<file path="src/rtl/four_bit_mux_arbiter.sv">
// ---------------------------------------------------------------------------
// four_bit_mux_arbiter
//   Two-requester round-robin arbiter driving a shared registered mux.
//   A granted requester's data is captured into Out and held until the
//   consumer accepts it. When a word is accepted, the other requester can be
//   granted on that same edge, so back-to-back service has no idle cycle.
//
// Ports
//   Clk, Reset_n     rising-edge clock, asynchronous active-low reset
//   Req_0 / In_0     requester 0 request and data
//   Req_1 / In_1     requester 1 request and data
//   Out_Ready        consumer accepts Out this cycle
//   Ack_0 / Ack_1    combinational: the word of requester x is accepted now
//   Select           registered mux select (current or last grant)
//   Out, Out_Valid   captured word and its valid flag
//   Last_Grant       round-robin pointer (index of most recent grant)
// ---------------------------------------------------------------------------
module four_bit_mux_arbiter #(
   parameter int DATA_WIDTH = 4
) (
   input  logic                  Clk,
   input  logic                  Reset_n,
   input  logic                  Req_0,
   input  logic [DATA_WIDTH-1:0] In_0,
   input  logic                  Req_1,
   input  logic [DATA_WIDTH-1:0] In_1,
   input  logic                  Out_Ready,
   output logic                  Ack_0,
   output logic                  Ack_1,
   output logic                  Select,
   output logic [DATA_WIDTH-1:0] Out,
   output logic                  Out_Valid,
   output logic                  Last_Grant
);

   typedef enum logic [1:0] {IDLE, BUSY0, BUSY1} state_t;

   state_t                state_q, state_d;
   logic [DATA_WIDTH-1:0] out_q;
   logic                  select_q;
   logic                  last_grant_q;

   logic                  xfer;
   logic                  decide;
   logic                  elig_0, elig_1;
   logic                  grant_en;
   logic                  grant_idx;

   // A grant decision happens in IDLE and on every transfer edge. The
   // requester being acknowledged is masked out so a single continuous
   // requester alternates BUSY/IDLE instead of hogging the mux.
   always_comb begin
      xfer      = (state_q != IDLE) && Out_Ready;
      decide    = (state_q == IDLE) || xfer;
      elig_0    = Req_0 && (state_q != BUSY0);
      elig_1    = Req_1 && (state_q != BUSY1);
      grant_en  = 1'b0;
      grant_idx = 1'b0;
      state_d   = state_q;

      if (decide) begin
         state_d = IDLE;
         if (elig_0 && elig_1) begin
            grant_en  = 1'b1;
            grant_idx = ~last_grant_q;
         end else if (elig_0) begin
            grant_en  = 1'b1;
            grant_idx = 1'b0;
         end else if (elig_1) begin
            grant_en  = 1'b1;
            grant_idx = 1'b1;
         end
         if (grant_en) state_d = grant_idx ? BUSY1 : BUSY0;
      end
   end

   // Last_Grant resets to 1 so the first tie after reset favours requester 0.
   always_ff @(posedge Clk or negedge Reset_n) begin
      if (!Reset_n) begin
         state_q      <= IDLE;
         out_q        <= '0;
         select_q     <= 1'b0;
         last_grant_q <= 1'b1;
      end else begin
         state_q <= state_d;
         if (grant_en) begin
            out_q        <= grant_idx ? In_1 : In_0;
            select_q     <= grant_idx;
            last_grant_q <= grant_idx;
         end
      end
   end

   assign Ack_0      = (state_q == BUSY0) && Out_Ready;
   assign Ack_1      = (state_q == BUSY1) && Out_Ready;
   assign Out_Valid  = (state_q != IDLE);
   assign Out        = out_q;
   assign Select     = select_q;
   assign Last_Grant = last_grant_q;

endmodule

</file>
<file path="config.mk">
export PLATFORM = asap7
export DESIGN_NAME = four_bit_mux_arbiter
export DESIGN_NICKNAME = d
export VERILOG_FILES = /design/src/rtl/four_bit_mux_arbiter.sv
export SDC_FILE = /design/constraint.sdc
export NUM_CORES = 1
export LEC_CHECK = 0
export BUFFER_PORTS_ARGS = -buffer_cell BUFx2_ASAP7_75t_R
export CAP_MARGIN = 15
export CORE_AREA = 1 1 5.1 5.3
export CORNER = TC
export CTS_BUF_LIST = BUFx4_ASAP7_75t_R BUFx8_ASAP7_75t_R
export DETAILED_ROUTE_END_ITERATION = 10
export DIE_AREA = 0 0 6.1 6.3
export PLACE_DENSITY = 0.72
export SYNTH_ARGS = -nofsm -noshare
export SYNTH_HDL_FRONTEND = slang
export SYNTH_SLANG_ARGS = --single-unit
</file>
<file path="constraint.sdc">
# times in ps, capacitances in fF
create_clock -name Clk -period 515 [get_ports Clk]
set_clock_uncertainty 15 [all_clocks]
set_input_delay 103 -clock Clk [delete_from_list [all_inputs] [get_ports Clk]]
set_output_delay 103 -clock Clk [all_outputs]
set_load 5 [all_outputs]
</file>
==> results.md, run 1 <==
* Layout cell share with drive strength beyond 1 at 0.476
* Layout area overhead at 40.0%
* Hold_buf cts at 0
* Crit path max fanout at 4
* Net Sw Frac at 0.426
* Crit share post-route at 0.610
* Inst Count DP at 111
* Post-CTS Setup Inserts at 0
* Top_reg_cell synth: DFFASRHQNx1
* # IOs at 22
* Slowest cell on crit path: DFFASRHQNx1
* Critical path launch point type: register
* Slew HR at 0.705
* Die Area at 38.4 sq um
* DRC viols at 0
* HPWL Detailed at 107 um
* Crit path required time at 397 ps
* Top cell type by total area after synthesis: DFFASRHQNx1
* Synthesized area at 7.19 sq um
* Post-synthesis sequential area ratio at 0.422
* Peak supply drop at 3.12 mV
* Status: complete, no violations
* Sequential power share at 0.297
* Row count at 15
* Max stage delay on crit path at 72 ps
* F_max at 3.19 GHz
* Nets at 99
* Placement Setup Slack at 212 ps
* Clock sinks at 8
* Setup_tns at 0 ps
* Worst Path Arrival at 196 ps
* DR vias at 570
* Final hold violation count at 0
* Synth warn at 1
* Post-route ant nets at 0
* Worst Hold Class: input port to async pin
* Global-route wire length before repair at 222 um
* Critical Setup Path Class: register to output port
* Number of fillers in the final layout at 108
* Root Buffer: BUFx4
* Flops & latches, synth at 8
* Diode count at 0
* Most common cell in the netlist: INVx1
* WP buf/inv at 2
* Pwr dens at 14100 nW/um^2
* Largest net degree at the start of global routing at 11
* Max-cap violations at 0
* Total CTS buffers at 3
* Asr flop ratio synth at 1.00
* Initial Util at 0.438
* Share of the synthesized area in the top cell type at 0.422
* CP cell instances: INVx2 -> AND3x4 -> BUFx2
* Core ar. at 16.4 sq um
* CTS tree: built
* RSZ-0062 raised after global routing: false
* Final Setup Violations at 0
* Worst path top cell family by delay: flip-flops
* Syn avg cell area at 0.133 sq um
* Gr usage total at 0.0478
* Post-synthesis cell count at 54
* Final Max Tran Viols at 0
* Grt total ovfl at 0
* Final min period at 314 ps
* Clock Power Share at 0.115
* Setup crit end kind: output port
* Gpl congestion at 0.464
* Post-Layout Cell Count at 114
* CTS Buffer Depth at 2
* IO Port Bufs at 21
* Die Y at 6.30 um
* Post-CTS Resized at 0
* Later-pin clock latency in the skew report at 46 ps
* Leakage at 6.44 nW
* Top post-synthesis cells by count: 10 x INVx1, 9 x AO21x1, 8 x DFFASRHQNx1
* P_sw at 0.0605 mW
* Internal at 0.0813 mW
* Distinct cells, synth at 16
* Clk slew on worst S/H paths at 13 ps
* Worst slew pin tran at 94.4 ps
* Die W at 6.10 um
* Combinational power share at 0.588
* Number of global-route vias before repair at 582
* Synth top area cells: DFFASRHQNx1 42%, AO21x1 11%, INVx1 6.1%, AND3x4 5.7%, AO21x2 5.7%
* Setup ws final at 201 ps
* Final wirelength at 130 um
* WL/cell at 1.14 um
* DR iter-0 viols at 5
* H-tree levels at 1
* DR pass1 iterations at 2
* Vias per std cell at 5.00
[sequential cells by signal, summed over array words and instances (netlist names)]
register / cells
Last_Grant: 1
Out: 4
Select: 1
state_q: 2
[power by group through the flow]
| stage | Clock (mW) | Sequential (mW) | Combinational [mW] |
|---|---|---|---|
| 2_1_floorplan | 0 | 0.0415 | 0.0704 |
| 6_report | 0.0163 | 0.0422 | 0.0833 |
| 3_3_place_gp | 0 | 0.0425 | 0.0833 |
| 3_5_place_dp | 0 | 0.0425 | 0.0841 |
| 5_1_grt | 0.0175 | 0.0429 | 0.0873 |
| 4_1_cts | 0.0166 | 0.0422 | 0.0841 |
[metrics by stage]
stage	hold slack (ps)	instance area, sq um	power (mW)	util
after global routing	38.4	10.1	0.148	0.613
after floorplan	40.0	7.49	0.112	-
after detailed placement	41.7	9.75	0.127	0.595
final	39.2	10.1	0.142	0.613
after CTS	39.6	10.1	0.143	0.613
after global placement	42.5	9.75	0.126	0.595
[final cells by class]
type | count | area [sq um] | area share
clock buffers | 3 | 0.306 | 0.0304
inverters | 12 | 0.554 | 0.0551
multi-input cells | 32 | 3.41 | 0.339
flip-flops and latches | 8 | 3.03 | 0.301
well taps | 30 | 0.875 | 0.0870
tie cells | 8 | 0.350 | 0.0348
repair buffers | 21 | 1.53 | 0.152
[worst reg2reg max path, delay by kind of cell (launching register included)]
family	cells	stage delay, ps
flip-flops	1	73
AO/OA/AOI/OAI	4	135
buffers and inverters	1	21
[final timing paths]
kind	start	end	depth (start not counted)	slack, ps
setup reg to reg	state_q[1]	Out[2]	5	254
hold / removal	Reset_n	Out[0]	1	39
hold reg to reg	Select	Select	1	43
setup / recovery	state_q[0]	Ack_0	3	201
max in group asynchronous	Reset_n	Last_Grant	1	418
min in group Clk	Select	Select	1	43
[cell families (layout without fill, tap and decap cells)]
| family | count (synthesis) | after routing | synth area share |
|---|---|---|---|
| AOI/OAI and AO/OA | 21 | 21 | 0.300 |
| DFF | 8 | 8 | 0.422 |
| and+or+nand+nor | 11 | 11 | 0.174 |
| other | 1 | 8 | 0.00609 |
| buffers and inverters | 13 | 36 | 0.0974 |
[routing by layer]
layer	GRT usage	wire [um]	up-vias
M1	-	-	226
M4	0.0241	13	20
M3	0.0773	56	40
M7	0	0	-
M6	0	0	0
M5	0.0544	21	0
M2	0.0853	40	284
[placed cells by master (no fill, tap or decap)]
cell type and instances:
OA21x2 2, OR2x2 4, TIEHIx1 8, AND3x4 2, DFFASRHQNx1 8, BUFx2 21
INVx1 10, AO21x1 9, AND2x4 1, AO21x2 4, AOI21x1 1, INVx2 2
AO22x1 2, BUFx4 3, OAI21x1 2, NOR2x1 4, AO22x2 1
No activity file was read; power rests on OpenSTA's default activity.
==> run 2: changes to the inputs <==
==> config.mk (replaced) <==
export PLATFORM = asap7
export DESIGN_NAME = four_bit_mux_arbiter
export DESIGN_NICKNAME = d
export VERILOG_FILES = /design/src/rtl/four_bit_mux_arbiter.sv
export SDC_FILE = /design/constraint.sdc
export NUM_CORES = 1
export LEC_CHECK = 0
export ABC_AREA = 1
export BUFFER_PORTS_ARGS = -buffer_cell BUFx2_ASAP7_75t_R
export CAP_MARGIN = 15
export CORE_MARGIN = 1
export CORE_UTILIZATION = 46
export CORNER = TC
export CTS_BUF_LIST = BUFx4_ASAP7_75t_R BUFx8_ASAP7_75t_R
export DETAILED_ROUTE_END_ITERATION = 10
export PLACE_DENSITY = 0.77
export SYNTH_ARGS = -nofsm -noshare
export SYNTH_HDL_FRONTEND = slang
export SYNTH_SLANG_ARGS = --single-unit
==> constraint.sdc (replaced) <==
# times in ps, capacitances in fF
create_clock -name Clk -period 280 [get_ports Clk]
set_clock_uncertainty 15 [all_clocks]
set_input_delay 56 -clock Clk [delete_from_list [all_inputs] [get_ports Clk]]
set_output_delay 56 -clock Clk [all_outputs]
set_load 5 [all_outputs]
==> run 2 against run 1 <==
Compared with the run above:
- critical path depth grew 1
- worst hold slack worse by 31 ps
- sequential power is 64% higher
- flip-flop and latch count unchanged
- clock power increased by 88%
- final cell count is 1.8% higher
- count of clock-buffer cells in the layout did not move
- critical endpoint is now Ack_1
- largest cell class unchanged
==> results.md, run 2 <==
* Status: complete, no violations
* Worst slew pin tran at 81.9 ps
* Nets at 103
* Worst path top cell family by delay: buffers and inverters
* Setup crit end kind: output port
* Sequential power share at 0.265
* Crit path required time at 209 ps
* Critical Setup Path Class: register to output port
* Gr usage total at 0.0576
* # IOs at 22
* Diode count at 0
* Root Buffer: BUFx4
* Xor-xnor portion of the synthesized cell area at 0
* Peak supply drop at 5.53 mV
* Final Setup Violations at 0
* Worst Hold Class: input port to async pin
* Later-pin clock latency in the skew report at 46 ps
* Crit share post-route at 0.960
* Max-cap violations at 0
* M3 Wirelength at 68 um
* Post-route ant nets at 0
* Top post-synthesis cells by count: 11 x OAI21x1, 9 x AOI21x1, 8 x DFFASRHQNx1
* Final instance area at 10.5 sq um
* Compound-Gate Fraction of Synth Area at 0.365
* H-tree levels at 1
* RSZ-0062 raised after global routing: false
* Number of flip-flops in the largest register at 4
* DR iter-0 viols at 0
* Worst Setup EP: Ack_1
* Die W at 6.03 um
* F_max at 3.72 GHz
* Max stage delay on crit path at 60 ps
* WL/cell at 1.28 um
* Final Max Tran Viols at 0
* DR vias at 606
* Post-placement cell area at 9.84 sq um
* Slew HR at 0.744
* Distinct cells, synth at 14
* Core ar. at 15.1 sq um
* IO Port Bufs at 21
* CTS tree: built
* Vias per std cell at 5.22
* Flops & latches, synth at 8
* Number of global-route vias before repair at 631
* Setup_tns at 0 ps
* Initial Util at 0.495
* CP cell instances: BUFx6f -> INVx3 -> AND3x1 -> BUFx2
* Largest family of logic cells by synthesized area: compound AO/OA/AOI/OAI gates
* Final hold violation count at 0
* Gpl congestion at 0.488
* WP buf/inv at 3
* Post-synthesis sequential area ratio at 0.405
* Post-synthesis cell count at 55
* Most common cell after layout, fill and taps aside: BUFx2
* Pwr dens at 24800 nW/um^2
* Grt total ovfl at 0
* DRC viols at 0
* Layout cell share with drive strength beyond 1 at 0.398
* CTS Buffer Depth at 2
* Launch point of the worst reg-to-reg path: state_q[0]
* Setup ws final at 11.3 ps
* Asr flop ratio synth at 1.00
* R2R cell count at 6
* Post-CTS Resized at 0
* Simple-gate share of the synthesized area at 0.0936
* Net Sw Frac at 0.489
* Synthesized area at 7.48 sq um
* Commonest non-fill, non-tap cells in the layout: 22 x BUFx2, 11 x OAI21x1, 9 x AOI21x1, 8 x DFFASRHQNx1, 8 x TIEHIx1
* P_sw at 0.128 mW
* Reg-to-Reg End: Out[2]
* Inst Count DP at 109
* Adder-Cell Fraction of Synth Area at 0
* Top cell type by total area after synthesis: DFFASRHQNx1
* Most common cell in the netlist: OAI21x1
* Final wirelength at 148 um
* Total CTS buffers at 3
* Syn avg cell area at 0.136 sq um
* Internal at 0.134 mW
* Combinational power share at 0.618
* Die Y at 6.03 um
* Critical path depth in cells at 4
* Worst Path Arrival at 198 ps
* DR pass1 iterations at 1
* M4 wire len at 16 um
* Synth top area cells: DFFASRHQNx1 41%, OAI21x1 17%, AOI21x1 14%, NAND2x1 5.8%, BUFx6f 3.9%
* Layout area overhead at 40.9%
* Share of the synthesized area in the top cell type at 0.405
* Post-Layout Cell Count at 116
* HPWL Detailed at 122 um
* Leakage at 6.58 nW
* Largest net degree at the start of global routing at 9
* Critical path launch point type: register
* Reg2Reg Setup Slack at 25 ps
* Top_reg_cell synth: DFFASRHQNx1
* Critical Path Source: state_q[1]
* Crit path max fanout at 6
* Die Area at 36.4 sq um
* Clock sinks at 8
* DRT M2 WL at 48 um
* Slowest cell on crit path: DFFASRHQNx1
* Global-route wire length before repair at 253 um
* Clock Power Share at 0.117
* Synth warn at 1
* Placement Setup Slack at 19.5 ps
* Final min period at 269 ps
* Clk slew on worst S/H paths at 13 ps
* Row count at 14
-- run 2: cell count changes after synthesis, moves of 2 or more --
cell	change
OAI21x1	+9
AOI21x1	+8
AO21x1	-6
INVx1	-5
NAND2x1	+5
AO21x2	-4
OR2x2	-4
NOR2x1	-3
AND3x1	+2
AND3x4	-2
INVx2	+2
INVx3	+2
OA21x2	-2
-- run 2: per-layer routing --
layer,GRT usage,vias up,share of wire
M1,-,235,-
M2,0.104,309,0.32
M3,0.112,43,0.46
M4,0.0286,19,0.11
M5,0.0405,0,0.088
M6,0,0,0
M7,0,-,0
-- run 2: worst min path at each step --
stage	start	endpoint	slack, ps
2_1_floorplan	Reset_n	Last_Grant	14
3_3_place_gp	Reset_n	Out[0]	42
3_5_place_dp	Reset_n	Out[0]	42
4_1_cts	Reset_n	Out[0]	8
5_1_grt	Reset_n	Out[0]	7
6_report	Reset_n	Out[0]	8
-- run 2: area by class of cell --
cell class                 instances  area [sq um]
fill                              89          4.56
sequential                         8          3.03
clock buffer                       3         0.306
tie                                8         0.350
inverter                          12         0.685
timing repair buffer              25          1.92
multi-input combinational         32          3.43
tap                               28         0.816
-- run 2: per-stage QoR --
stage	hold WS [ps]	total power [mW]	utilization
3_5_place_dp	42.0	0.221	0.652
3_3_place_gp	41.7	0.220	0.652
2_1_floorplan	14.3	0.199	-
5_1_grt	7.21	0.272	0.698
6_report	7.74	0.261	0.698
4_1_cts	7.84	0.263	0.698
-- run 2: power groups by stage --
stage | registers [mW] | logic, mW | clock network [mW]
2_1_floorplan | 0.0671 | 0.131 | 0
3_3_place_gp | 0.0765 | 0.143 | 0
3_5_place_dp | 0.0769 | 0.144 | 0
4_1_cts | 0.0691 | 0.163 | 0.0312
5_1_grt | 0.0701 | 0.169 | 0.0326
6_report | 0.0692 | 0.161 | 0.0306
-- run 2: repair_timing --
item / in CTS / in global routing
hold endpoints to repair: 8 / 0
hold buffers: 1 / 0
setup endpoints to repair: 2 / 0
setup buffers: 3 / 0
-- run 2: kinds of logic (layout without fill, tap and decap cells) --
family	count (synthesis)	after routing
compound gates	24	24
buf+inv	14	40
flops	8	8
simple gates	8	8
other cells	1	8
-- run 2: worst register-to-register path: stages, from the launching register on --
cell         delay (ps)
DFFASRHQNx1          74
BUFx3                32
AOI21x1              27
AOI21x1              40
INVx4                25
NAND2x1              14
OAI21x1               9
==> run 3: changes to the inputs <==
--- a/config.mk
+++ b/config.mk
@@ -6,7 +6,7 @@
 export NUM_CORES = 1
 export LEC_CHECK = 0
 export ABC_AREA = 1
-export BUFFER_PORTS_ARGS = -buffer_cell BUFx2_ASAP7_75t_R
+export BUFFER_PORTS_ARGS = -buffer_cell BUFx4_ASAP7_75t_R
 export CAP_MARGIN = 15
 export CORE_MARGIN = 1
 export CORE_UTILIZATION = 46
==> run 3 against run 2 <==
Compared with the run above:
- critical path depth decreased by 1
- combinational power increased by 9%
- design area increased by 6.1%
- utilization increased by 4.2 points
- register-to-register slack got worse by 2 ps
- count of clock-buffer cells in the layout unchanged
- flip-flop and latch count unchanged
- power increased by 6.2%
==> results.md, run 3 (synthesized netlist as in run 2, its figures left out) <==
* Die W at 6.03 um
* F_max at 3.73 GHz
* Critical path depth in cells at 3
* Leakage at 7.72 nW
* Later-pin clock latency in the skew report at 46 ps
* Die Y at 6.03 um
* IO Port Bufs at 21
* CP cell instances: BUFx3 -> AND3x1 -> BUFx4
* Row count at 14
* R2R cell count at 6
* DRC viols at 0
* Layout area overhead at 49.5%
* WHS at 8.53 ps
* CTS Buffer Depth at 2
* Commonest non-fill, non-tap cells in the layout: 24 x BUFx4, 11 x OAI21x1, 9 x AOI21x1, 8 x DFFASRHQNx1, 8 x TIEHIx1
* Number of flip-flops in the largest register at 4
* Setup_tns at 0 ps
* Post-route ant nets at 0
* Worst path top cell family by delay: flip-flops
* Final wirelength at 165 um
* WP buf/inv at 2
* Layout cell share with drive strength beyond 1 at 0.404
* WL/cell at 1.41 um
* Max stage delay on crit path at 70 ps
* Final Max Tran Viols at 0
* Final min period at 268 ps
* Crit path required time at 209 ps
* Status: complete, no violations
* Root Buffer: BUFx4
* Critical Setup Path Class: register to output port
* Clock sinks at 8
* Max-cap violations at 0
* DR vias at 641
* H-tree levels at 1
* Vias per std cell at 5.48
* RSZ-0062 raised after global routing: false
* Final hold violation count at 0
* Slowest cell on crit path: DFFASRHQNx1
* Initial Util at 0.495
* Number of global-route vias before repair at 672
* Die Area at 36.4 sq um
* Diode count at 0
* Nets at 104
* Worst Hold Class: input port to async pin
* Post-CTS Resized at 0
* Grt total ovfl at 0
* Crit path max fanout at 3
* PnR Total Power at 0.277 mW
* Worst slew pin tran at 82.8 ps
* Most common cell after layout, fill and taps aside: BUFx4
* Clk slew on worst S/H paths at 13 ps
* Core ar. at 15.1 sq um
* DR pass1 iterations at 2
* CTS tree: built
* Crit share post-route at 0.959
* Peak supply drop at 5.95 mV
* Pwr dens at 24800 nW/um^2
* # IOs at 22
* Setup crit end kind: output port
* Global-route wire length before repair at 265 um
* Largest net degree at the start of global routing at 9
* Gr usage total at 0.0604
* HPWL Detailed at 117 um
* Gpl congestion at 0.483
* Worst Path Arrival at 197 ps
* Critical path launch point type: register
* Total CTS buffers at 3
* DR iter-0 viols at 1
* Final Setup Violations at 0
* Slew HR at 0.741
## run 3: final timing paths
check                           startpoint    endpoint  slack, ps
worst max-delay path            state_q[1]       Ack_0         12
worst min-delay path               Reset_n      Out[0]          9
worst max register to register  state_q[0]      Out[2]         24
worst min register to register      Select      Select         55
max in group asynchronous          Reset_n  Last_Grant        217
min in group Clk                   In_0[1]      Out[1]         21
## run 3: final cells by class
class,count,area (sq um)
Multi-Input combinational cell,32,3.43
Inverter,12,0.685
Fill cell,77,3.92
Sequential cell,8,3.03
Tap cell,28,0.816
Tie cell,8,0.350
Timing Repair Buffer,26,2.57
Clock buffer,3,0.306
## run 3: report_power, final
group | total, mW | internal [mW] | switching (mW) | leakage, nW
clock network | 0.0314 | 0.0192 | 0.0122 | 0.358
registers | 0.0712 | 0.0584 | 0.0128 | 1.38
logic | 0.175 | 0.0689 | 0.106 | 5.98
## run 3: repair_timing
action,4_1_cts,5_1_grt
hold endpoints to repair,8,0
setup buffers,4,0
hold buffers,1,0
setup endpoints to repair,2,0
## run 3: through the flow
| stage | area (sq um) | cells | utilization | setup WS (ps) |
|---|---|---|---|---|
| floorplan | 7.79 | 62 | - | 56.0 |
| finish | 11.2 | 117 | 0.740 | 11.6 |
| global route | 11.2 | 117 | 0.740 | 7.07 |
| global placement | 10.5 | 109 | 0.692 | 21.7 |
| CTS | 11.2 | 117 | 0.740 | 13.0 |
| detailed placement | 10.5 | 109 | 0.692 | 20.4 |
## run 3: per-layer routing
metal,GRT usage,vias up,wire [um]
M4,0.0298,17,15
M6,0,0,0
M7,0,-,0
M2,0.106,343,52
M3,0.117,44,79
M5,0.0454,0,17
M1,-,237,-
## run 3: worst reg2reg max path, stage delays in order (launching register included)
cell,delay (ps)
DFFASRHQNx1,76
BUFx3,31
AOI21x1,26
AOI21x1,40
INVx4,24
NAND2x1,16
OAI21x1,10
